Note: the PDK is modified. The flow below ran on ASAP7 with modified .lib files, in which the cells' delays, pin capacitances and power were randomly rescaled. The results are therefore not those of the original ASAP7. The other PDK files (.lef, .gds, wire RC) are unchanged.

$ cat src/rtl/ring_johnson_monitor.sv
// ring_johnson_monitor
// Checks a ring counter and a Johnson counter that share clk/rst. Each code is
// decoded to a phase index, each step is compared against the legal successor
// of the previous sample, and the results are reported as lock status,
// per-cycle error pulses, a sticky flag and a saturating error count.
// Every output is registered and reflects the sample taken at the previous edge.
module ring_johnson_monitor #(
    parameter int N           = 2,
    parameter int LOCK_CYC    = 4,
    parameter int CNT_W       = 8,
    parameter int CHECK_START = 1
) (
    input  logic                    clk,
    input  logic                    rst,
    input  logic [N-1:0]            doutr,
    input  logic [N-1:0]            doutj,
    input  logic                    clr_err,
    output logic [$clog2(N)-1:0]    ring_phase,
    output logic [$clog2(2*N)-1:0]  john_phase,
    output logic                    locked,
    output logic                    ring_err,
    output logic                    john_err,
    output logic                    start_err,
    output logic                    err_sticky,
    output logic [CNT_W-1:0]        err_count
);

    localparam int RP_W = $clog2(N);
    localparam int JP_W = $clog2(2 * N);
    localparam int GC_W = $clog2(LOCK_CYC + 1);

    localparam logic [N-1:0]    ONE_N     = N'(1);
    localparam logic [N-1:0]    RING_INIT = N'(1);
    localparam logic [N-1:0]    JOHN_INIT = '0;
    localparam logic [GC_W-1:0] GC_ONE    = GC_W'(1);
    localparam logic [GC_W-1:0] GC_LOCK   = GC_W'(LOCK_CYC);
    localparam logic [CNT_W-1:0] CNT_ONE  = CNT_W'(1);

    typedef enum logic [1:0] {
        ACQ    = 2'd0,
        TRACK  = 2'd1,
        LOCKED = 2'd2
    } state_t;

    // Legal successor of a ring code: rotate left, MSB wraps into LSB.
    function automatic logic [N-1:0] ring_next(input logic [N-1:0] r);
        return {r[N-2:0], r[N-1]};
    endfunction

    // Legal successor of a Johnson code: shift left, inverted MSB into LSB.
    function automatic logic [N-1:0] john_next(input logic [N-1:0] j);
        return {j[N-2:0], ~j[N-1]};
    endfunction

    function automatic int unsigned popcnt(input logic [N-1:0] v);
        int unsigned c;
        c = 0;
        for (int i = 0; i < N; i++) begin
            if (v[i]) c++;
        end
        return c;
    endfunction

    function automatic logic ring_legal(input logic [N-1:0] r);
        return popcnt(r) == 1;
    endfunction

    // Johnson codes are exactly the thermometer patterns 0..01..1 and 1..10..0;
    // x & (x+1) == 0 detects the first form, applied to ~x it detects the second.
    function automatic logic john_legal(input logic [N-1:0] j);
        logic [N-1:0] inv;
        inv = ~j;
        return ((j & (j + ONE_N)) == '0) || ((inv & (inv + ONE_N)) == '0);
    endfunction

    function automatic logic [RP_W-1:0] ring_idx(input logic [N-1:0] r);
        logic [RP_W-1:0] idx;
        idx = '0;
        for (int i = 0; i < N; i++) begin
            if (r[i]) idx = RP_W'(i);
        end
        return idx;
    endfunction

    // Ones fill from the LSB during the first half period, then drain.
    function automatic logic [JP_W-1:0] john_idx(input logic [N-1:0] j);
        int unsigned pc;
        pc = popcnt(j);
        if (j[N-1]) return JP_W'(2 * N - pc);
        return JP_W'(pc);
    endfunction

    // Counter increment that sticks at all-ones.
    function automatic logic [CNT_W-1:0] sat_inc(input logic [CNT_W-1:0] c);
        if (c == '1) return c;
        return c + CNT_ONE;
    endfunction

    state_t          state, state_nxt;
    logic [GC_W-1:0] good_cnt, good_cnt_nxt, good_cnt_inc;
    logic            prev_vld, prev_vld_nxt;
    logic [N-1:0]    prev_r, prev_r_nxt;
    logic [N-1:0]    prev_j, prev_j_nxt;
    logic            first_flag, first_nxt;

    logic            r_legal, j_legal;
    logic            r_match, j_match;
    logic            ring_err_nxt, john_err_nxt, start_err_nxt;
    logic            any_err;
    logic [RP_W-1:0] ring_phase_nxt;
    logic [JP_W-1:0] john_phase_nxt;

    assign r_legal      = ring_legal(doutr);
    assign j_legal      = john_legal(doutj);
    assign r_match      = prev_vld && (doutr == ring_next(prev_r));
    assign j_match      = prev_vld && (doutj == john_next(prev_j));
    assign good_cnt_inc = good_cnt + GC_ONE;
    assign any_err      = ring_err_nxt | john_err_nxt | start_err_nxt;

    // Phase decode of the current sample; illegal codes decode to phase 0.
    always_comb begin
        ring_phase_nxt = '0;
        john_phase_nxt = '0;
        if (r_legal) ring_phase_nxt = ring_idx(doutr);
        if (j_legal) john_phase_nxt = john_idx(doutj);
    end

    // Next-state logic: acquire a legal seed, track successors, hold lock.
    always_comb begin
        state_nxt     = state;
        good_cnt_nxt  = good_cnt;
        prev_vld_nxt  = prev_vld;
        prev_r_nxt    = prev_r;
        prev_j_nxt    = prev_j;
        first_nxt     = first_flag;
        ring_err_nxt  = 1'b0;
        john_err_nxt  = 1'b0;
        start_err_nxt = 1'b0;

        case (state)
            ACQ: begin
                first_nxt = 1'b0;
                if ((CHECK_START != 0) && first_flag &&
                    !((doutr == RING_INIT) && (doutj == JOHN_INIT))) begin
                    start_err_nxt = 1'b1;
                end
                if (r_legal && j_legal) begin
                    prev_r_nxt   = doutr;
                    prev_j_nxt   = doutj;
                    prev_vld_nxt = 1'b1;
                    good_cnt_nxt = '0;
                    state_nxt    = TRACK;
                end else begin
                    ring_err_nxt = !r_legal;
                    john_err_nxt = !j_legal;
                end
            end

            TRACK, LOCKED: begin
                if (r_match && j_match) begin
                    prev_r_nxt = doutr;
                    prev_j_nxt = doutj;
                    if (state == TRACK) begin
                        good_cnt_nxt = good_cnt_inc;
                        if (good_cnt_inc == GC_LOCK) state_nxt = LOCKED;
                    end
                end else begin
                    ring_err_nxt = !r_match;
                    john_err_nxt = !j_match;
                    if (r_legal && j_legal) begin
                        // Both codes are usable: restart tracking from here.
                        prev_r_nxt   = doutr;
                        prev_j_nxt   = doutj;
                        good_cnt_nxt = '0;
                        state_nxt    = TRACK;
                    end else begin
                        prev_vld_nxt = 1'b0;
                        good_cnt_nxt = '0;
                        state_nxt    = ACQ;
                    end
                end
            end

            default: begin
                prev_vld_nxt = 1'b0;
                good_cnt_nxt = '0;
                state_nxt    = ACQ;
            end
        endcase
    end

    // FSM control registers.
    always_ff @(posedge clk) begin
        if (rst) begin
            state      <= ACQ;
            good_cnt   <= '0;
            prev_vld   <= 1'b0;
            first_flag <= 1'b1;
        end else begin
            state      <= state_nxt;
            good_cnt   <= good_cnt_nxt;
            prev_vld   <= prev_vld_nxt;
            first_flag <= first_nxt;
        end
    end

    // Previous-sample data; meaningful only while prev_vld is set.
    always_ff @(posedge clk) begin
        prev_r <= prev_r_nxt;
        prev_j <= prev_j_nxt;
    end

    // Registered phases, lock flag and error pulses.
    always_ff @(posedge clk) begin
        if (rst) begin
            ring_phase <= '0;
            john_phase <= '0;
            locked     <= 1'b0;
            ring_err   <= 1'b0;
            john_err   <= 1'b0;
            start_err  <= 1'b0;
        end else begin
            ring_phase <= ring_phase_nxt;
            john_phase <= john_phase_nxt;
            locked     <= (state_nxt == LOCKED);
            ring_err   <= ring_err_nxt;
            john_err   <= john_err_nxt;
            start_err  <= start_err_nxt;
        end
    end

    // Sticky flag and per-cycle saturating count; a same-cycle error beats clr_err.
    always_ff @(posedge clk) begin
        if (rst) begin
            err_sticky <= 1'b0;
            err_count  <= '0;
        end else if (clr_err) begin
            err_sticky <= any_err;
            err_count  <= any_err ? CNT_ONE : '0;
        end else begin
            err_sticky <= err_sticky | any_err;
            if (any_err) err_count <= sat_inc(err_count);
        end
    end

endmodule
$ cat config.mk
export PLATFORM = asap7
export DESIGN_NAME = ring_johnson_monitor
export DESIGN_NICKNAME = d
export VERILOG_FILES = /design/src/rtl/ring_johnson_monitor.sv
export SDC_FILE = /design/constraint.sdc
export NUM_CORES = 1
export LEC_CHECK = 0
export BC_NLDM_LIB_FILES = /design/modified/asap7sc7p5t_AO_RVT_FF_nldm_211120.lib /design/modified/asap7sc7p5t_INVBUF_RVT_FF_nldm_220122.lib /design/modified/asap7sc7p5t_OA_RVT_FF_nldm_211120.lib /design/modified/asap7sc7p5t_SIMPLE_RVT_FF_nldm_211120.lib /design/modified/asap7sc7p5t_SEQ_RVT_FF_nldm_220123.lib
export BUFFER_PORTS_ARGS = -buffer_cell BUFx2_ASAP7_75t_R
export CAP_MARGIN = 15
export CORE_MARGIN = 1
export CORE_UTILIZATION = 61
export CORNER = BC
export DETAILED_ROUTE_END_ITERATION = 8
export PLACE_DENSITY = 0.86
export SYNTH_ARGS = -nofsm -noshare
export SYNTH_HDL_FRONTEND = slang
export SYNTH_SLANG_ARGS = --single-unit
$ cat constraint.sdc
# times in ps, capacitances in fF
create_clock -name clk -period 509 [get_ports clk]
set_input_delay 50.9 -clock clk [delete_from_list [all_inputs] [get_ports clk]]
set_output_delay 50.9 -clock clk [all_outputs]
set_load 2 [all_outputs]
$ cat asap7_excerpts/config.mk
# From asap7/config.mk (excerpt)
# The design's config.mk overrides what is set with ?=.
export DONT_USE_CELLS          = *x1p*_ASAP7* *xp*_ASAP7*
export DONT_USE_CELLS          += SDF* ICG*
export IO_PLACER_H             ?= M4
export IO_PLACER_V             ?= M5
export MIN_ROUTING_LAYER       ?= M2
export MIN_CLK_ROUTING_LAYER   ?= M4
export MAX_ROUTING_LAYER       ?= M7
$ cat asap7_excerpts/tech.lef
# From asap7/lef/asap7_tech_1x_201209.lef (excerpt)
LAYER M2
  TYPE ROUTING ;
  DIRECTION HORIZONTAL ;
  WIDTH 0.018 ;
  PITCH 0.045 0.036 ;
END M2
LAYER M3
  TYPE ROUTING ;
  DIRECTION VERTICAL ;
  PITCH 0.036 ;
  WIDTH 0.018 ;
END M3
LAYER M4
  TYPE ROUTING ;
  DIRECTION HORIZONTAL ;
  PITCH 0.048 ;
  WIDTH 0.024 ;
END M4
LAYER M5
  TYPE ROUTING ;
  DIRECTION VERTICAL ;
  PITCH 0.048 ;
  WIDTH 0.024 ;
END M5
LAYER M6
  TYPE ROUTING ;
  DIRECTION HORIZONTAL ;
  PITCH 0.064 ;
  WIDTH 0.032 ;
END M6
LAYER M7
  TYPE ROUTING ;
  DIRECTION VERTICAL ;
  PITCH 0.064 ;
  WIDTH 0.032 ;
  TYPE ROUTING ;
  DIRECTION VERTICAL ;
END M7
# From asap7/lef/asap7sc7p5t_28_R_1x_220121a.lef (excerpt)
SITE asap7sc7p5t
  CLASS CORE ;
  SIZE 0.054 BY 0.270 ;
END asap7sc7p5t
$ cat asap7_excerpts/setRC.tcl
# From asap7/setRC.tcl (excerpt)
# Resistance in kohm and capacitance in fF, per um of wire. Final timing uses extracted values instead.
set_layer_rc -layer M2 -resistance 4.62311E-02 -capacitance 1.84542E-01
set_layer_rc -layer M3 -resistance 3.63251E-02 -capacitance 1.53955E-01
set_layer_rc -layer M4 -resistance 2.03083E-02 -capacitance 1.89434E-01
set_layer_rc -layer M5 -resistance 1.93005E-02 -capacitance 1.71593E-01
set_layer_rc -layer M6 -resistance 1.18619E-02 -capacitance 1.76146E-01
set_layer_rc -layer M7 -resistance 1.25311E-02 -capacitance 1.47030E-01
set_wire_rc -signal -resistance 3.23151E-02 -capacitance 1.73323E-01
set_wire_rc -clock -resistance 5.13971E-02 -capacitance 1.44549E-01
$ cat asap7_excerpts/modified/cells.lib
/* modified .lib (not the original values) */
/* Excerpt of the modified library that the flow read. It holds, for a selection of cell families,
   the type with the most instances after synthesis of run 1. It also covers part of the worst setup
   path after layout of run 1. Delay tables are given for some arcs of that path, cut to the rows
   and columns near its slews and loads. Further tables are examples, with their first few index
   points only. All files have the units and conditions of the first. Other cells, attributes and
   tables are omitted. */
/* /design/modified/asap7sc7p5t_AO_RVT_FF_nldm_211120.lib (modified) */
library (asap7sc7p5t_AO_RVT_FF_nldm_211120) {
  delay_model : table_lookup;
  capacitive_load_unit (1,ff);
  leakage_power_unit : "1pW";
  time_unit : "1ps";
  voltage_unit : "1V";
  input_threshold_pct_fall : 50;
  input_threshold_pct_rise : 50;
  nom_voltage : 0.77;
  output_threshold_pct_fall : 50;
  output_threshold_pct_rise : 50;
  slew_lower_threshold_pct_fall : 10;
  slew_lower_threshold_pct_rise : 10;
  slew_upper_threshold_pct_fall : 90;
  slew_upper_threshold_pct_rise : 90;
  lu_table_template (delay_template_7x7_x1) {
    variable_1 : input_net_transition;
    variable_2 : total_output_net_capacitance;
  }
  cell (AO21x2_ASAP7_75t_R) {
    area : 0.10206;
    leakage_power () {
      value : 261.791;
    }
    pin (Y) {
      direction : output;
      function : "(A1 * A2) + (B)";
      max_capacitance : 92.16;
      timing () {
        related_pin : "A1";
        timing_sense : positive_unate;
        timing_type : combinational;
        cell_rise (delay_template_7x7_x1) {
          index_1 ("5, 10, 20");
          index_2 ("1.44, 2.88, 5.76");
          values ( \
            "13.6325, 15.9358, 19.9042", \
            "14.4756, 16.7785, 20.7416", \
            "16.0629, 18.3613, 22.3258" \
          );
        }
      }
    }
    pin (A1) {
      direction : input;
      capacitance : 0.824115;
    }
    pin (A2) {
      direction : input;
      capacitance : 0.845292;
    }
    pin (B) {
      direction : input;
      capacitance : 0.845629;
    }
  }
}
/* /design/modified/asap7sc7p5t_INVBUF_RVT_FF_nldm_220122.lib (modified) */
library (asap7sc7p5t_INVBUF_RVT_FF_nldm_211120) {
  lu_table_template (delay_template_7x7_x1) {
    variable_1 : input_net_transition;
    variable_2 : total_output_net_capacitance;
  }
  cell (BUFx2_ASAP7_75t_R) {
    area : 0.0729;
    pin (Y) {
      direction : output;
      function : "A";
      max_capacitance : 92.16;
      timing () {
        related_pin : "A";
        timing_sense : positive_unate;
        timing_type : combinational;
        cell_fall (delay_template_7x7_x1) {
          index_1 ("10, 20");
          index_2 ("1.44, 2.88");
          values ( \
            "15.7847, 18.1074", \
            "19.0665, 21.3984" \
          );
        }
      }
    }
    pin (A) {
      direction : input;
      capacitance : 0.698221;
    }
  }
  cell (BUFx3_ASAP7_75t_R) {
    area : 0.08748;
    leakage_power () {
      value : 273.977;
    }
    pin (Y) {
      direction : output;
      function : "A";
      max_capacitance : 92.16;
    }
    pin (A) {
      direction : input;
      capacitance : 0.839151;
    }
  }
  cell (INVx1_ASAP7_75t_R) {
    area : 0.04374;
    leakage_power () {
      value : 45.0104;
    }
    pin (Y) {
      direction : output;
      function : "!A";
      max_capacitance : 46.08;
      timing () {
        related_pin : "A";
        timing_sense : negative_unate;
        timing_type : combinational;
        cell_fall (delay_template_7x7_x1) {
          index_1 ("40, 80, 160");
          index_2 ("1.44, 2.88");
          values ( \
            "9.50219, 13.6468", \
            "12.0632, 17.5353", \
            "15.0416, 22.3839" \
          );
        }
      }
    }
    pin (A) {
      direction : input;
      capacitance : 0.875156;
    }
  }
}
/* /design/modified/asap7sc7p5t_OA_RVT_FF_nldm_211120.lib (modified) */
library (asap7sc7p5t_OA_RVT_FF_nldm_211120) {
  lu_table_template (delay_template_7x7_x1) {
    variable_1 : input_net_transition;
    variable_2 : total_output_net_capacitance;
  }
  power_lut_template (power_template_7x7_x1) {
    variable_1 : input_transition_time;
    variable_2 : total_output_net_capacitance;
  }
  cell (OA21x2_ASAP7_75t_R) {
    area : 0.10206;
    leakage_power () {
      value : 153.911;
    }
    pin (Y) {
      direction : output;
      function : "(A1 * B) + (A2 * B)";
      max_capacitance : 92.16;
      timing () {
        related_pin : "A1";
        timing_sense : positive_unate;
        timing_type : combinational;
        cell_rise (delay_template_7x7_x1) {
          index_1 ("5, 10, 20");
          index_2 ("1.44, 2.88");
          values ( \
            "10.2571, 11.9166", \
            "11.2155, 12.8755", \
            "13.053, 14.6959" \
          );
        }
      }
      internal_power () {
        related_pin : "B";
        when : "(!A1 * A2)";
        rise_power (power_template_7x7_x1) {
          index_1 ("5, 10");
          index_2 ("1.44, 2.88");
          values ( \
            "0.134871, 0.141113", \
            "0.131206, 0.137033" \
          );
        }
      }
    }
    pin (A1) {
      direction : input;
      capacitance : 0.816231;
    }
    pin (A2) {
      direction : input;
      capacitance : 0.856007;
    }
    pin (B) {
      direction : input;
      capacitance : 0.839944;
    }
  }
}
/* /design/modified/asap7sc7p5t_SIMPLE_RVT_FF_nldm_211120.lib (modified) */
library (asap7sc7p5t_SIMPLE_RVT_FF_nldm_250407) {
  lu_table_template (delay_template_7x7) {
    variable_1 : input_net_transition;
    variable_2 : total_output_net_capacitance;
  }
  power_lut_template (power_template_7x7) {
    variable_1 : input_transition_time;
    variable_2 : total_output_net_capacitance;
  }
  cell (AND2x2_ASAP7_75t_R) {
    area : 0.08748;
    cell_leakage_power : 128.859;
    leakage_power () {
      value : 128.859;
    }
    pin (Y) {
      direction : output;
      function : "(A * B)";
      max_capacitance : 92.16;
      timing () {
        related_pin : "A";
        timing_sense : positive_unate;
        timing_type : combinational;
        cell_rise (delay_template_7x7) {
          index_1 ("5, 10, 20");
          index_2 ("1.44, 2.88, 5.76");
          values ( \
            "9.08908, 10.6454, 13.3301", \
            "9.69575, 11.2506, 13.9317", \
            "10.7785, 12.3415, 15.0306" \
          );
        }
      }
    }
    pin (A) {
      direction : input;
      capacitance : 0.706909;
    }
    pin (B) {
      direction : input;
      capacitance : 0.721264;
    }
  }
  cell (MAJx2_ASAP7_75t_R) {
    area : 0.13122;
    cell_leakage_power : 166.803;
    leakage_power () {
      value : 166.803;
    }
    pin (Y) {
      direction : output;
      function : "(A * B) + (A * C) + (B * C)";
      max_capacitance : 92.16;
      timing () {
        related_pin : "A";
        timing_sense : positive_unate;
        timing_type : combinational;
        cell_rise (delay_template_7x7) {
          index_1 ("5, 10, 20");
          index_2 ("1.44, 2.88, 5.76");
          values ( \
            "12.7268, 14.6958, 18.0642", \
            "13.8329, 15.7989, 19.1591", \
            "16.021, 17.9811, 21.3334" \
          );
        }
      }
    }
    pin (A) {
      direction : input;
      capacitance : 0.976932;
    }
    pin (B) {
      direction : input;
      capacitance : 1.85104;
    }
    pin (C) {
      direction : input;
      capacitance : 1.59405;
    }
  }
  cell (NAND2x1_ASAP7_75t_R) {
    area : 0.08748;
    cell_leakage_power : 89.818;
    leakage_power () {
      value : 89.818;
    }
    pin (Y) {
      direction : output;
      function : "(!A) + (!B)";
      max_capacitance : 46.08;
      timing () {
        related_pin : "A";
        timing_sense : negative_unate;
        timing_type : combinational;
        cell_rise (delay_template_7x7) {
          index_1 ("5, 10, 20");
          index_2 ("0.72, 1.44");
          values ( \
            "5.81621, 7.3179", \
            "7.04549, 8.55615", \
            "9.22072, 11.0182" \
          );
        }
      }
    }
    pin (A) {
      direction : input;
      capacitance : 1.38109;
    }
    pin (B) {
      direction : input;
      capacitance : 1.3831;
    }
  }
  cell (NOR2x1_ASAP7_75t_R) {
    area : 0.08748;
    cell_leakage_power : 86.2411;
    leakage_power () {
      value : 86.2411;
    }
    pin (Y) {
      direction : output;
      function : "(!A * !B)";
      max_capacitance : 46.08;
      timing () {
        related_pin : "A";
        timing_sense : negative_unate;
        timing_type : combinational;
        cell_rise (delay_template_7x7) {
          index_1 ("5, 10, 20");
          index_2 ("0.72, 1.44, 2.88");
          values ( \
            "3.91273, 5.00209, 7.13275", \
            "4.61554, 5.73967, 7.88099", \
            "5.52098, 6.86126, 9.24061" \
          );
        }
      }
    }
    pin (A) {
      direction : input;
      capacitance : 1.14391;
    }
    pin (B) {
      direction : input;
      capacitance : 1.1594;
    }
  }
  cell (OR3x1_ASAP7_75t_R) {
    area : 0.08748;
    cell_leakage_power : 86.64;
    leakage_power () {
      value : 86.64;
    }
    pin (Y) {
      direction : output;
      function : "(A) + (B) + (C)";
      max_capacitance : 46.08;
      timing () {
        related_pin : "A";
        timing_sense : positive_unate;
        timing_type : combinational;
        cell_rise (delay_template_7x7) {
          index_1 ("5, 10, 20");
          index_2 ("0.72, 1.44, 2.88");
          values ( \
            "6.89002, 8.32561, 11.0164", \
            "7.86062, 9.29803, 11.994", \
            "9.18638, 10.6445, 13.3774" \
          );
        }
      }
    }
    pin (A) {
      direction : input;
      capacitance : 0.699454;
    }
    pin (B) {
      direction : input;
      capacitance : 0.65611;
    }
    pin (C) {
      direction : input;
      capacitance : 0.691507;
    }
  }
  cell (XNOR2x1_ASAP7_75t_R) {
    area : 0.17496;
    cell_leakage_power : 278.711;
    leakage_power () {
      value : 278.711;
    }
    pin (Y) {
      direction : output;
      function : "(A * B) + (!A * !B)";
      max_capacitance : 46.08;
      timing () {
        related_pin : "A";
        timing_sense : non_unate;
        timing_type : combinational;
        cell_rise (delay_template_7x7) {
          index_1 ("5, 10");
          index_2 ("0.72, 1.44");
          values ( \
            "4.37391, 5.54263", \
            "5.29911, 6.44581" \
          );
        }
      }
      internal_power () {
        related_pin : "B";
        rise_power (power_template_7x7) {
          index_1 ("5, 10, 20");
          index_2 ("0.72, 1.44, 2.88");
          values ( \
            "0.57454, 0.576981, 0.579435", \
            "0.567405, 0.570806, 0.573999", \
            "0.565428, 0.567266, 0.569078" \
          );
        }
      }
    }
    pin (A) {
      direction : input;
      capacitance : 1.89978;
    }
    pin (B) {
      direction : input;
      capacitance : 1.92014;
    }
  }
}
/* /design/modified/asap7sc7p5t_SEQ_RVT_FF_nldm_220123.lib (modified) */
library (asap7sc7p5t_SEQ_RVT_FF_nldm_220123) {
  lu_table_template (delay_template_7x7) {
    variable_1 : input_net_transition;
    variable_2 : total_output_net_capacitance;
  }
  power_lut_template (passive_power_template_7x1) {
    variable_1 : input_transition_time;
  }
  cell (DFFHQNx1_ASAP7_75t_R) {
    area : 0.2916;
    leakage_power () {
      value : 239.61;
    }
    pin (QN) {
      direction : output;
      function : "IQN";
      max_capacitance : 46.08;
      timing () {
        related_pin : "CLK";
        timing_sense : non_unate;
        timing_type : rising_edge;
        cell_rise (delay_template_7x7) {
          index_1 ("40, 80");
          index_2 ("2.88, 5.76, 11.52");
          values ( \
            "53.9073, 63.6625, 80.7363", \
            "59.0699, 68.8266, 85.8894" \
          );
        }
      }
    }
    pin (CLK) {
      direction : input;
      capacitance : 0.704713;
      internal_power () {
        when : "(!D * !QN)";
        fall_power (passive_power_template_7x1) {
          index_1 ("5, 10, 20");
          values ( \
            "0.554753, 0.550275, 0.54629" \
          );
        }
      }
    }
    pin (D) {
      direction : input;
      capacitance : 0.838823;
    }
    ff (IQN,IQNN) {
      clocked_on : "CLK";
      next_state : "!D";
    }
  }
}
# results with the modified .lib
Yosys cells after proc, flatten, opt, wreduce, memory -nomap -nowiden
Index checks and enable logic that the tools add are counted.
{"block": "word_totals", "reg_bits": 27, "inputBits": 7, "out_inout_bits": 16, "wordCells": 116}
{"block": "classes", "addsub": 7, "eq_ne": 14, "muxes": 48, "bitwise_logic": 9, "reduce_logical": 24}
{"operator": "32-bit by 1-bit adder with 32-bit output (second input constant)", "n": 1}
{"operator": "32-bit by 1-bit equality test with 1-bit output (second input constant)", "n": 1}
{"operator": "32-bit 2-to-1 mux", "n": 1}
{"operator": "2-bit 2-to-1 mux", "n": 13}
{"operator": "8-bit 2-to-1 mux", "n": 3}
{"operator": "1-bit 2-to-1 mux", "n": 21}
{"operator": "2-bit case mux with 2 select lines", "n": 3}
{"operator": "3-bit 2-to-1 mux", "n": 3}
{"operator": "8-bit by 1-bit adder with 8-bit output (second input constant)", "n": 1}
{"operator": "8-bit equality test (second input constant)", "n": 1}
{"operator": "2-bit zero test", "n": 4}
{"operator": "2-bit by 1-bit adder with 2-bit output (second input constant)", "n": 3}
{"operator": "1-bit logical AND", "n": 6}
{"operator": "2-bit inequality test (second input constant)", "n": 3}
{"operator": "3-bit inequality test (second input constant)", "n": 2}
{"operator": "1-bit case mux with 2 select lines", "n": 3}
{"operator": "3-bit case mux with 2 select lines", "n": 1}
{"operator": "2-bit OR reduction", "n": 3}
{"operator": "1-bit zero test", "n": 5}
{"operator": "2-bit AND", "n": 2}
{"operator": "2-bit by 1-bit equality test with 1-bit output (second input constant)", "n": 2}
{"operator": "2-bit equality test", "n": 2}
{"operator": "2-bit equality test (second input constant)", "n": 2}
{"operator": "2-bit AND reduction", "n": 2}
{"operator": "other kinds (9)", "n": 14}

Logic depth before layout (Yosys ltp)
Gate-level depths: netlist of run 1.
{"block": "depth", "depth_word": 16, "ltp_mapped": 7, "ltp_nobuf": 6}

Worst setup path before layout of run 1
OpenSTA, ideal clock, no wires.
{"block": "synth_path", "kind": "input -> register", "start": "input doutr[1]", "end": "register err_count[0]", "setup_time_ps": 15.9, "arrival_time_ps": 153.5, "t_required_ps": 493.1, "path_slack_ps": 339.6, "cell_stages": 7, "path_buffers": 1, "path_cell_list": "BUFx3 XOR2x2 NOR2x1 AO21x2 OR2x2 AOI211x1 OA21x2"}
{"block": "synth_via", "elab_chain_len": 9, "word_cells_on_any_way": 26, "classes_between": "eq/ne (3); mux (11); bitwise (2); reduce/logical (10)"}
{"element": "start: declaration", "line": "15", "rtl": "input logic [N-1:0] doutr,"}
{"element": "32-bit 2-to-1 mux, or another cell as far along", "line": "59", "rtl": "if (v[i]) c++;"}
{"element": "32-bit by 1-bit equality test with 1-bit output, or another cell as far along", "line": "65", "rtl": "return popcnt(r) == 1;"}
{"element": "1-bit zero test, or another cell as far along", "line": "154", "rtl": "ring_err_nxt = !r_legal;"}
{"element": "1-bit 2-to-1 mux, or another cell as far along", "line": "147", "rtl": "if (r_legal && j_legal) begin"}
{"element": "1-bit case mux with 2 select lines / 1-bit 2-to-1 mux (equally long branches)", "line": "140, 143"}
{"element": "1-bit bitwise OR / 1-bit 2-to-1 mux (equally long branches)", "line": "118, 140"}
{"element": "1-bit bitwise OR (*)", "line": "118", "rtl": "assign any_err = ring_err_nxt | john_err_nxt | start_err_nxt;"}
{"element": "1-bit 2-to-1 mux / 2-bit nonzero test (equally long branches)"}
{"element": "8-bit 2-to-1 mux / 2-bit AND reduction (equally long branches)"}
{"element": "end signal: assignment", "line": "239", "rtl": "err_count <= any_err ? CNT_ONE : '0;"}
{"element": "end signal: assignment", "line": "242", "rtl": "if (any_err) err_count <= sat_inc(err_count);"}
{"element": "end: declaration", "line": "25", "rtl": "output logic [CNT_W-1:0] err_count"}
Every way passes the cells marked *; elsewhere a longest branch is shown, timed or not.
A chain may end at the register's enable or synchronous reset.

Use of the excerpt's cells after synthesis of run 1
{"cell": "DFFHQNx1", "n": 26, "total_area_um2": 7.582}
{"cell": "INVx1", "n": 26, "total_area_um2": 1.137}
{"cell": "OA21x2", "n": 12, "total_area_um2": 1.225}
{"cell": "AND2x2", "n": 10, "total_area_um2": 0.875}
{"cell": "NOR2x1", "n": 10, "total_area_um2": 0.875}
{"cell": "XNOR2x1", "n": 7, "total_area_um2": 1.225}
{"cell": "NAND2x1", "n": 5, "total_area_um2": 0.437}
{"cell": "OR3x1", "n": 5, "total_area_um2": 0.437}
{"cell": "AO21x2", "n": 3, "total_area_um2": 0.306}
{"cell": "BUFx3", "n": 2, "total_area_um2": 0.175}
{"cell": "MAJx2", "n": 1, "total_area_um2": 0.131}
{"cell": "BUFx2", "n": 1, "total_area_um2": 0.073}
{"cell": "types not in the excerpt (18)", "n": 45, "total_area_um2": 5.278}
{"cell": "all cells", "n": 153, "total_area_um2": 19.756}

Worst setup path after layout of run 1, arc by arc
Loads are pin plus wire capacitance. Wire resistance can move a delay away from a plain table lookup.
{"block": "layout_launch", "kind": "register -> output", "launch_clk_at_ps": 43.2}
{"cell": "DFFHQNx1", "arc": "CLK to QN", "edge_in_out": "rise to rise", "wire_delay_in_ps": 0.0, "input_slew_ps": 41.5, "output_load_fF": 9.37, "cell_delay_ps": 74.0, "t_out_ps": 117.2}
{"cell": "INVx1", "arc": "A to Y", "edge_in_out": "rise to fall", "wire_delay_in_ps": 1.3, "input_slew_ps": 69.5, "output_load_fF": 1.52, "cell_delay_ps": 11.7, "t_out_ps": 130.2}
{"cell": "BUFx2", "arc": "A to Y", "edge_in_out": "fall to fall", "wire_delay_in_ps": 0.1, "input_slew_ps": 15.5, "output_load_fF": 2.14, "cell_delay_ps": 18.6, "t_out_ps": 148.9}
{"block": "layout_capture", "arrival_time_ps": 149.1, "t_required_ps": 458.1, "path_slack_ps": 309.0}

# results with the modified .lib
==> results.sh, run 1 <==
export IMPL_outcome="complete, no violations"
export IMPL_viasPerCell=6.00
export IMPL_grt_pass1_vias=1212
export IMPL_use_m3_pct=12.6
export IMPL_seqPwrFrac_pct=49.3
export IMPL_io_pins=23
export IMPL_grt_m4_usage_pct=2.26
export IMPL_start_util_pct=65.1
export IMPL_setup_viol=0
export IMPL_ys_warn_count=1
export IMPL_seq_area_um2=7.58
export IMPL_die_area_um2=59.1
export IMPL_setup_tns_ps=0
export IMPL_combPwrFrac_pct=20.8
export IMPL_ant_nets=0
export IMPL_cts_hold_buf=0
export IMPL_p_int_mw=0.0859
export IMPL_rsz0062_at_grt="no"
export IMPL_grt_max_degree=15
export IMPL_numCtsBuffers=3
export IMPL_fmax_ghz=5.00
export IMPL_drive_above_1_share_pct=41.4
export IMPL_leakagePower_nw=22.1
export IMPL_cts_setup_buffers=0
export IMPL_synth_fp_nets=160
export IMPL_path_clk_slew_ps=42
export IMPL_yosysSeqAreaShare_pct=38.4
export IMPL_drt_initial_drc_count=16
export IMPL_power_density_nw_per_um2=6160
export IMPL_swShare_pct=37.6
export IMPL_cp_arrival_ps=149
export IMPL_wl_per_cell_um=1.38
export IMPL_cts_resized=0
export IMPL_clock_latency_ps=43
export IMPL_syn_area_um2=19.8
export IMPL_layout_worst_path_cycle_share_pct=39.3
export IMPL_p_switching_mw=0.0518
export IMPL_globalplace_congestion=0.472
export IMPL_antennaDiodeCount=0
export IMPL_slew_violations=0
export IMPL_fin_crit_ps=200
export IMPL_nFillCells=159
export IMPL_hp_class="in2reg"
export IMPL_vias=1285
export IMPL_layout_nets=182
export IMPL_syn_mean_instance_area_um2=0.129
export IMPL_clockBufferDepth=2
export IMPL_hpwl_um=240
export IMPL_cp_end_kind="output pin"
export IMPL_required_ps=458
export IMPL_gr_max_usage_layer="M2"
export IMPL_relSlewSlack_pct=78.3
export IMPL_core_area_um2=30.3
export IMPL_cts_tree="built"
export IMPL_drc=0
export IMPL_worst_pin_slew_ps=69.5
export IMPL_area_delta_synth_final_pct=13.1
export IMPL_fp_dieW_um=7.69
export IMPL_cp_max_fo=8
export IMPL_synth_seq_cells=26
export IMPL_fp_dieH_um=7.69
export IMPL_critPathKind="reg2out"
export IMPL_floorplan_rows=20
export IMPL_hold_viol_final=0
export IMPL_use_m2_pct=14.5
export IMPL_grt_usage_pct=6.57
export IMPL_maxCapViolations=0
export IMPL_clock_sinks=26
export IMPL_synthCells=153
export IMPL_grt_pass1_wl_um=507
export IMPL_clkPwrFrac_pct=30.0
export IMPL_ir_drop_v=0.00467
export IMPL_fin_skew_ps=3.97
export IMPL_grt_ovfl_total=0
export IMPL_cts_root_buf="BUFx2"
export IMPL_drt_pass1_iterations=2
export IMPL_netlist_cell_type_count=30
export IMPL_portBuffers=22
export IMPL_multiInputGateArea_um2=10.5
export IMPL_final_core_util_pct=73.7
export IMPL_start_kind="flop"
export IMPL_wirelength_um=296
export IMPL_htreeDepth=1
state kept, by name (all words and copies together) (netlist names):
register,cells
ring_err,1
john_phase,2
first_flag,1
john_err,1
err_sticky,1
ring_phase,1
start_err,1
state,2
prev_j,2
prev_vld,1
good_cnt,3
err_count,8
prev_r,2
routing by layer:
| layer | wire length (um) | share of wire (%) |
|---|---|---|
| M7 | 0 | 0 |
| M6 | 0 | 0 |
| M5 | 13 | 4.4 |
| M4 | 25 | 8.4 |
| M3 | 143 | 48 |
| M2 | 113 | 38 |
critical path, cell delays in order, from the launching register on:
cell and delay [ps]:
DFFHQNx1 74, INVx1 12, BUFx2 19
worst paths after layout:
path | start | endpoint | slack, ps | depth (start not counted)
setup / recovery | state[1] | locked | 309 | 2
hold / removal | rst | start_err | 18 | 3
setup reg to reg | state[1] | err_count[0] | 331 | 6
hold reg to reg | first_flag | first_flag | 43 | 1
stage by stage:
step | instances | hold slack [ps] | cell area [um2] | power (mW) | setup slack [ps]
after global routing | 214 | 16.8 | 22.4 | 0.142 | 304
final | 214 | 18.2 | 22.4 | 0.138 | 309
after global placement | 210 | 39.6 | 22.0 | 0.0979 | 327
after floorplan | 153 | 38.5 | 19.8 | 0.0933 | 340
after CTS | 214 | 17.8 | 22.4 | 0.138 | 309
after detailed placement | 210 | 40.6 | 22.0 | 0.0985 | 326
cells in the mapped netlist:
| library cell | count | share of area [%] |
|---|---|---|
| AND2x2 | 10 | 4.4 |
| AND2x4 | 1 | 0.74 |
| AND3x1 | 4 | 1.8 |
| AND4x1 | 2 | 1.0 |
| AO21x1 | 3 | 1.3 |
| AO21x2 | 3 | 1.5 |
| AO221x1 | 1 | 0.74 |
| AO22x1 | 2 | 1.3 |
| AOI211x1 | 1 | 0.89 |
| AOI21x1 | 2 | 1.2 |
| BUFx2 | 1 | 0.37 |
| BUFx3 | 2 | 0.89 |
| BUFx4f | 1 | 0.59 |
| BUFx6f | 1 | 0.74 |
| DFFHQNx1 | 26 | 38 |
| INVx1 | 26 | 5.8 |
| INVx2 | 1 | 0.30 |
| MAJx2 | 1 | 0.66 |
| NAND2x1 | 5 | 2.2 |
| NOR2x1 | 10 | 4.4 |
| OA211x2 | 7 | 4.1 |
| OA21x2 | 12 | 6.2 |
| OAI21x1 | 4 | 2.4 |
| OR2x2 | 3 | 1.3 |
| OR3x1 | 5 | 2.2 |
| OR3x2 | 1 | 0.52 |
| OR4x1 | 4 | 2.1 |
| XNOR2x1 | 7 | 6.2 |
| XNOR2x2 | 3 | 2.4 |
| XOR2x2 | 4 | 3.2 |
area by class of cell:
class | instances | share of cell area [%]
clock buffer | 4 | 1.50
inverter | 27 | 5.35
multi-input combinational | 95 | 46.8
sequential | 26 | 33.9
tap | 40 | 5.22
timing repair buffer | 22 | 7.18
cell usage in the layout (no fill, tap or decap), types with 5 or more instances in the layout:
cell      Yosys  final
INVx1        26     26
DFFHQNx1     26     26
BUFx2         1     25
OA21x2       12     12
NOR2x1       10     10
AND2x2       10     10
XNOR2x1       7      7
OA211x2       7      7
OR3x1         5      5
NAND2x1       5      5
power groups by stage:
stage / clock network, mW / registers, mW / logic, mW
CTS: 0.0416 / 0.0678 / 0.0288
detailed placement: 0 / 0.0699 / 0.0287
global route: 0.0435 / 0.0682 / 0.0299
global placement: 0 / 0.0697 / 0.0282
floorplan: 0 / 0.0689 / 0.0244
finish: 0.0412 / 0.0678 / 0.0286
cell families after synthesis:
kind of cell / after synthesis / share of synthesized area [%]
AND/OR/NAND/NOR: 45 / 20.7
AO/OA/AOI/OAI: 35 / 19.7
XOR/XNOR: 14 / 11.9
buffers and inverters: 32 / 8.63
flip-flops: 26 / 38.4
adder cells (fa/ha/maj): 1 / 0.664
Note: power is estimated with default switching activity, not from simulation.
==> inputs of run 2 (changes only) <==
--- a/config.mk
+++ b/config.mk
@@ -9,10 +9,10 @@
 export BUFFER_PORTS_ARGS = -buffer_cell BUFx2_ASAP7_75t_R
 export CAP_MARGIN = 15
 export CORE_MARGIN = 1
-export CORE_UTILIZATION = 61
+export CORE_UTILIZATION = 51
 export CORNER = BC
 export DETAILED_ROUTE_END_ITERATION = 8
-export PLACE_DENSITY = 0.86
+export PLACE_DENSITY = 0.77
 export SYNTH_ARGS = -nofsm -noshare
 export SYNTH_HDL_FRONTEND = slang
 export SYNTH_SLANG_ARGS = --single-unit
==> constraint.sdc (replaced) <==
# times in ps, capacitances in fF
create_clock -name clk -period 170 [get_ports clk]
set_input_delay 17 -clock clk [delete_from_list [all_inputs] [get_ports clk]]
set_output_delay 17 -clock clk [all_outputs]
set_load 2 [all_outputs]
# results with the modified .lib
==> run 2 against run 1 <==
Compared with the run above: power rose to 2.9 times the previous value; setup slack got worse by 310 ps; sequential share of layout area fell by 2.1 points; routed wire length rose by 0.34%; first-iteration DRC count rose by 6.3%; via count rose by 4.1%; critical endpoint unchanged.
==> results.sh, run 2 (synthesis results as in run 1) <==
export IMPL_grt_usage_pct=5.54
export IMPL_cts_setup_buffers=0
export IMPL_cp_cell_sequence="BUFx3 > INVx1 > BUFx2"
export IMPL_hp_class="in2reg"
export IMPL_io_pins=23
export IMPL_antennaDiodeCount=0
export IMPL_path_clk_slew_ps=40
export IMPL_fin_skew_ps=3.69
export IMPL_cts_hold_buf=9
export IMPL_outcome="complete, no violations"
export IMPL_wirelength_um=297
export IMPL_grt_pass1_vias=1315
export IMPL_leakagePower_nw=25.0
export IMPL_drive_above_1_share_pct=46.9
export IMPL_fin_crit_ps=166
export IMPL_drc=0
export IMPL_ir_drop_v=0.00591
export IMPL_grt_ovfl_total=0
export IMPL_top_register="err_count"
export IMPL_fp_dieH_um=8.22
export IMPL_drt_initial_drc_count=17
export IMPL_power_density_nw_per_um2=16900
export IMPL_grt_max_degree=15
export IMPL_hpwl_um=232
export IMPL_globalplace_congestion=0.514
export IMPL_clock_latency_ps=42
export IMPL_area_delta_synth_final_pct=20.7
export IMPL_worst_pin_slew_ps=68.0
export IMPL_cts_resized=0
export IMPL_layout_nets=201
export IMPL_top_regs="err_count x8, good_cnt x3"
export IMPL_vias=1338
export IMPL_nFillCells=187
export IMPL_cts_root_buf="BUFx2"
export IMPL_start_kind="flop"
export IMPL_die_area_um2=67.6
export IMPL_maxCapViolations=0
export IMPL_grt_pass1_wl_um=494
export IMPL_largest_reg_flops=8
export IMPL_cp_arrival_ps=149
export IMPL_fp_dieW_um=8.22
export IMPL_wl_per_cell_um=1.26
export IMPL_clock_sinks=26
export IMPL_required_ps=153
export IMPL_portBuffers=22
export IMPL_holdWs_ps=2.71
export IMPL_rsz0062_at_grt="no"
export IMPL_dp_cells=222
export IMPL_relSlewSlack_pct=78.7
export IMPL_layout_worst_path_cycle_share_pct=97.9
export IMPL_cp_max_fo=6
export IMPL_final_common_cell="BUFx2"
export IMPL_setup_viol=0
export IMPL_drt_pass1_iterations=2
export IMPL_ant_nets=0
export IMPL_clockBufferDepth=2
export IMPL_crit_slowest_cell="DFFHQNx1"
export IMPL_setup_tns_ps=0
export IMPL_final_cell_mix="36 x BUFx2, 26 x INVx1, 26 x DFFHQNx1, 12 x OA21x2"
export IMPL_fin_cells=236
export IMPL_floorplan_rows=22
export IMPL_cts_tree="built"
export IMPL_slew_violations=0
export IMPL_critPathKind="reg2out"
export IMPL_cp_end_kind="output pin"
export IMPL_fmax_ghz=6.01
export IMPL_htreeDepth=1
export IMPL_core_area_um2=36.6
export IMPL_crit_path_max_incr_delay_ps=56
export IMPL_viasPerCell=5.67
export IMPL_hold_viol_final=0
export IMPL_numCtsBuffers=3
export IMPL_start_util_pct=54.0
-- run 2: cell types whose count changed in the layout (fill, tap and decap cells not counted) --
cell and delta:
BUFx2 +11, BUFx3 +8, BUFx4f -1
-- run 2: final cells by class --
cell class                 instances  area, um2  area share (%)
multi-input combinational         95       10.5            43.9
sequential                        26       7.58            31.8
timing repair buffer              41       3.11            13.0
tap                               44       1.28            5.38
inverter                          27       1.20            5.01
clock buffer                       3      0.219           0.917
-- run 2: final timing paths --
path               from      endpoint  slack [ps]  cells past startpoint
min reg2reg  first_flag    first_flag          42                      1
max            state[1]        locked           4                      3
max reg2reg    state[1]  err_count[0]          15                      6
min            doutr[1]     prev_r[0]           3                      3
-- run 2: layer usage --
layer / track usage [%] / vias to the layer above / routed length [um]
M1: - / 564 / -
M7: 0 / - / 0
M4: 1.90 / 16 / 20
M3: 11.2 / 56 / 144
M2: 11.7 / 702 / 117
M5: 2.32 / 0 / 13
M6: 0 / 0 / 0
-- run 2: report_power, final --
group          switching (mW)  leakage (nW)  internal, mW
Sequential             0.0110          6.61         0.187
Combinational          0.0587          18.1        0.0422
Clock                  0.0829         0.274        0.0225
Total                   0.153          25.0         0.251
-- run 2: stage by stage --
step	setup WS (ps)	power [mW]	area, um2	util (%)
3_3_place_gp	14.4	0.299	22.8	62.4
2_1_floorplan	1.74	0.279	19.8	-
6_report	3.65	0.404	23.9	65.2
5_1_grt	0.395	0.416	23.9	65.2
3_5_place_dp	14.4	0.300	22.8	62.4
4_1_cts	4.48	0.405	23.7	64.8
-- run 2: worst max-delay path: cells and delay by family (launching register included) --
family / cells / cell delay [ps]
buf+inv: 3 / 50
flops: 1 / 56
==> inputs of run 3 (changes only) <==
--- a/config.mk
+++ b/config.mk
@@ -13,6 +13,7 @@
 export CORNER = BC
 export DETAILED_ROUTE_END_ITERATION = 8
 export PLACE_DENSITY = 0.77
+export SLEW_MARGIN = 20
 export SYNTH_ARGS = -nofsm -noshare
 export SYNTH_HDL_FRONTEND = slang
 export SYNTH_SLANG_ARGS = --single-unit
==> constraint.sdc (replaced) <==
# times in ps, capacitances in fF
create_clock -name clk -period 140 [get_ports clk]
set_input_delay 14 -clock clk [delete_from_list [all_inputs] [get_ports clk]]
set_output_delay 14 -clock clk [all_outputs]
set_load 2 [all_outputs]
# results with the modified .lib
==> run 3 against run 2 <==
Compared with the run above: the run now ends with setup timing unresolved; sequential share of layout area decreased by 4.7 points; power increased by 34%; global-route usage increased by 1.5 points; sequential cell count unchanged; non-clock buffer count increased by 36; first-iteration DRC count increased by 35%; register-to-register slack got worse by 33 ps.
==> results.sh, run 3 (synthesis results as in run 1) <==
export IMPL_r2r_start="state[1]"
export IMPL_final_core_util_pct=77.3
export IMPL_fin_skew_ps=5.38
export IMPL_fp_dieW_um=8.22
export IMPL_fmax_ghz=6.31
export IMPL_io_pins=23
export IMPL_path_buf_inv=3
export IMPL_drc=0
export IMPL_cts_root_buf="BUFx2"
export IMPL_grt_usage_pct=7.08
export IMPL_slew_violations=0
export IMPL_layout_nets=237
export IMPL_dr_wl_m3_um=197
export IMPL_wl_per_cell_um=1.40
export IMPL_dp_cells=244
export IMPL_wirelength_um=382
export IMPL_violations="setup timing"
export IMPL_critPathTopFamily="flip-flops"
export IMPL_area_delta_synth_final_pct=43.0
export IMPL_r2r_cells=6
export IMPL_floorplan_rows=22
export IMPL_maxCapViolations=0
export IMPL_grt_pass1_vias=1449
export IMPL_fin_cells=273
export IMPL_top_layer_used="M5"
export IMPL_cp_end_kind="output pin"
export IMPL_crit_slowest_cell="DFFHQNx2"
export IMPL_numCtsBuffers=3
export IMPL_grt_max_degree=15
export IMPL_hpwl_um=272
export IMPL_grt_pass1_wl_um=619
export IMPL_clock_latency_ps=44
export IMPL_hp_class="in2reg"
export IMPL_hp_start="doutr[0]"
export IMPL_final_cell_mix="43 x BUFx3, 30 x BUFx2, 21 x DFFHQNx1, 19 x INVx1, 12 x OA21x2"
export IMPL_wl_m4_um=19
export IMPL_largest_reg_flops=8
export IMPL_cp_max_fo=4
export IMPL_layout_worst_path_cycle_share_pct=113
export IMPL_drive_above_1_share_pct=63.8
export IMPL_hold_end="prev_r[1]"
export IMPL_fin_crit_ps=158
export IMPL_drt_initial_drc_count=23
export IMPL_outcome="finished with violations"
export IMPL_crit_path_max_incr_delay_ps=62
export IMPL_htreeDepth=1
export IMPL_cts_tree="built"
export IMPL_clockBufferDepth=2
export IMPL_relSlewSlack_pct=84.2
export IMPL_cp_cell_sequence="BUFx3 > INVx2 > BUFx6f"
export IMPL_start_util_pct=54.0
export IMPL_required_ps=126
export IMPL_portBuffers=22
export IMPL_cp_arrival_ps=144
export IMPL_holdPathStages=4
export IMPL_rrSetupSlack_ps=-18
export IMPL_wl_m2_um=152
export IMPL_top_regs="err_count x8, good_cnt x3"
export IMPL_startpoint="state[1]"
export IMPL_path_clk_slew_ps=38
export IMPL_fp_dieH_um=8.22
export IMPL_viasPerCell=5.63
export IMPL_grt_ovfl_total=0
export IMPL_hold_viol_final=0
export IMPL_worst_pin_slew_ps=50.6
export IMPL_top_register="err_count"
export IMPL_ir_drop_v=0.00819
export IMPL_rsz0062_at_grt="yes"
export IMPL_setup_viol=22
export IMPL_die_area_um2=67.6
export IMPL_ant_nets=0
export IMPL_post_route_worst_setup_slack_ps=-18.4
export IMPL_start_kind="flop"
export IMPL_critPathKind="reg2out"
export IMPL_r2r_end="err_count[0]"
export IMPL_core_area_um2=36.6
export IMPL_drt_pass1_iterations=2
export IMPL_final_common_cell="BUFx3"
export IMPL_pre_cts_slack_ps=-15.1
export IMPL_antennaDiodeCount=0
export IMPL_power_density_nw_per_um2=19200
export IMPL_clock_sinks=26
export IMPL_vias=1536
export IMPL_leakagePower_nw=37.3
export IMPL_globalplace_congestion=0.488
[run 3: cell types whose count changed in the layout (fill, tap and decap cells not counted), moves of 2 or more]
cell      delta
DFFHQNx2     +5
OR3x1        -2
INVx2        +6
OR3x2        +2
BUFx3       +35
DFFHQNx1     -5
NOR2x1       -2
BUFx2        -6
INVx1        -7
BUFx6f       +8
NOR2x2       +2
[run 3: per-stage QoR]
step / cell area, um2 / total power, mW / TNS [ps] / hold WS, ps
finish: 28.3 / 0.543 / -198 / 2.34
global placement: 24.9 / 0.382 / -100 / 30.3
CTS: 27.6 / 0.537 / -176 / 0.206
detailed placement: 24.9 / 0.385 / -130 / 30.6
global route: 28.3 / 0.556 / -266 / 1.78
floorplan: 19.9 / 0.341 / -176 / 11.9
[run 3: worst reg2reg max path, delay by kind of cell (launching register included)]
family	cells	stage delay [ps]
flip-flops	1	62
AO/OA/AOI/OAI	3	48
AND/OR/NAND/NOR	3	43
[run 3: timing repair]
action	4_1_cts	5_1_grt
hold endpoints to repair	19	1
endpoints found under the setup margin	24	25
pin swaps	17	14
hold buffers	11	1
resized for setup	26	6
cloned	0	0
setup buffers	10	4
[run 3: layer usage]
layer	track usage (%)	vias to the layer above
M1	-	640
M7	0	-
M2	15.2	825
M6	0	0
M4	1.54	15
M5	2.84	0
M3	14.8	56
[run 3: worst max-delay path by stage]
stage | end | cells after the start | slack [ps]
2_1_floorplan | err_count[4] | 6 | -25
3_3_place_gp | good_cnt[2] | 6 | -11
3_5_place_dp | good_cnt[2] | 6 | -15
4_1_cts | locked | 3 | -19
5_1_grt | locked | 3 | -22
6_report | locked | 3 | -18
[run 3: area by class of cell]
cell class / instances / area, um2
timing repair buffer: 77 / 6.82
multi-input combinational: 95 / 10.9
tap: 44 / 1.28
clock buffer: 4 / 0.292
sequential: 26 / 7.65
inverter: 27 / 1.31
fill: 179 / 8.31
[run 3: report_power, final]
group	total, mW	switching, mW	internal [mW]	leakage (nW)
combinational	0.161	0.0846	0.0764	30.0
sequential	0.241	0.0133	0.228	6.93
clock	0.141	0.105	0.0356	0.365
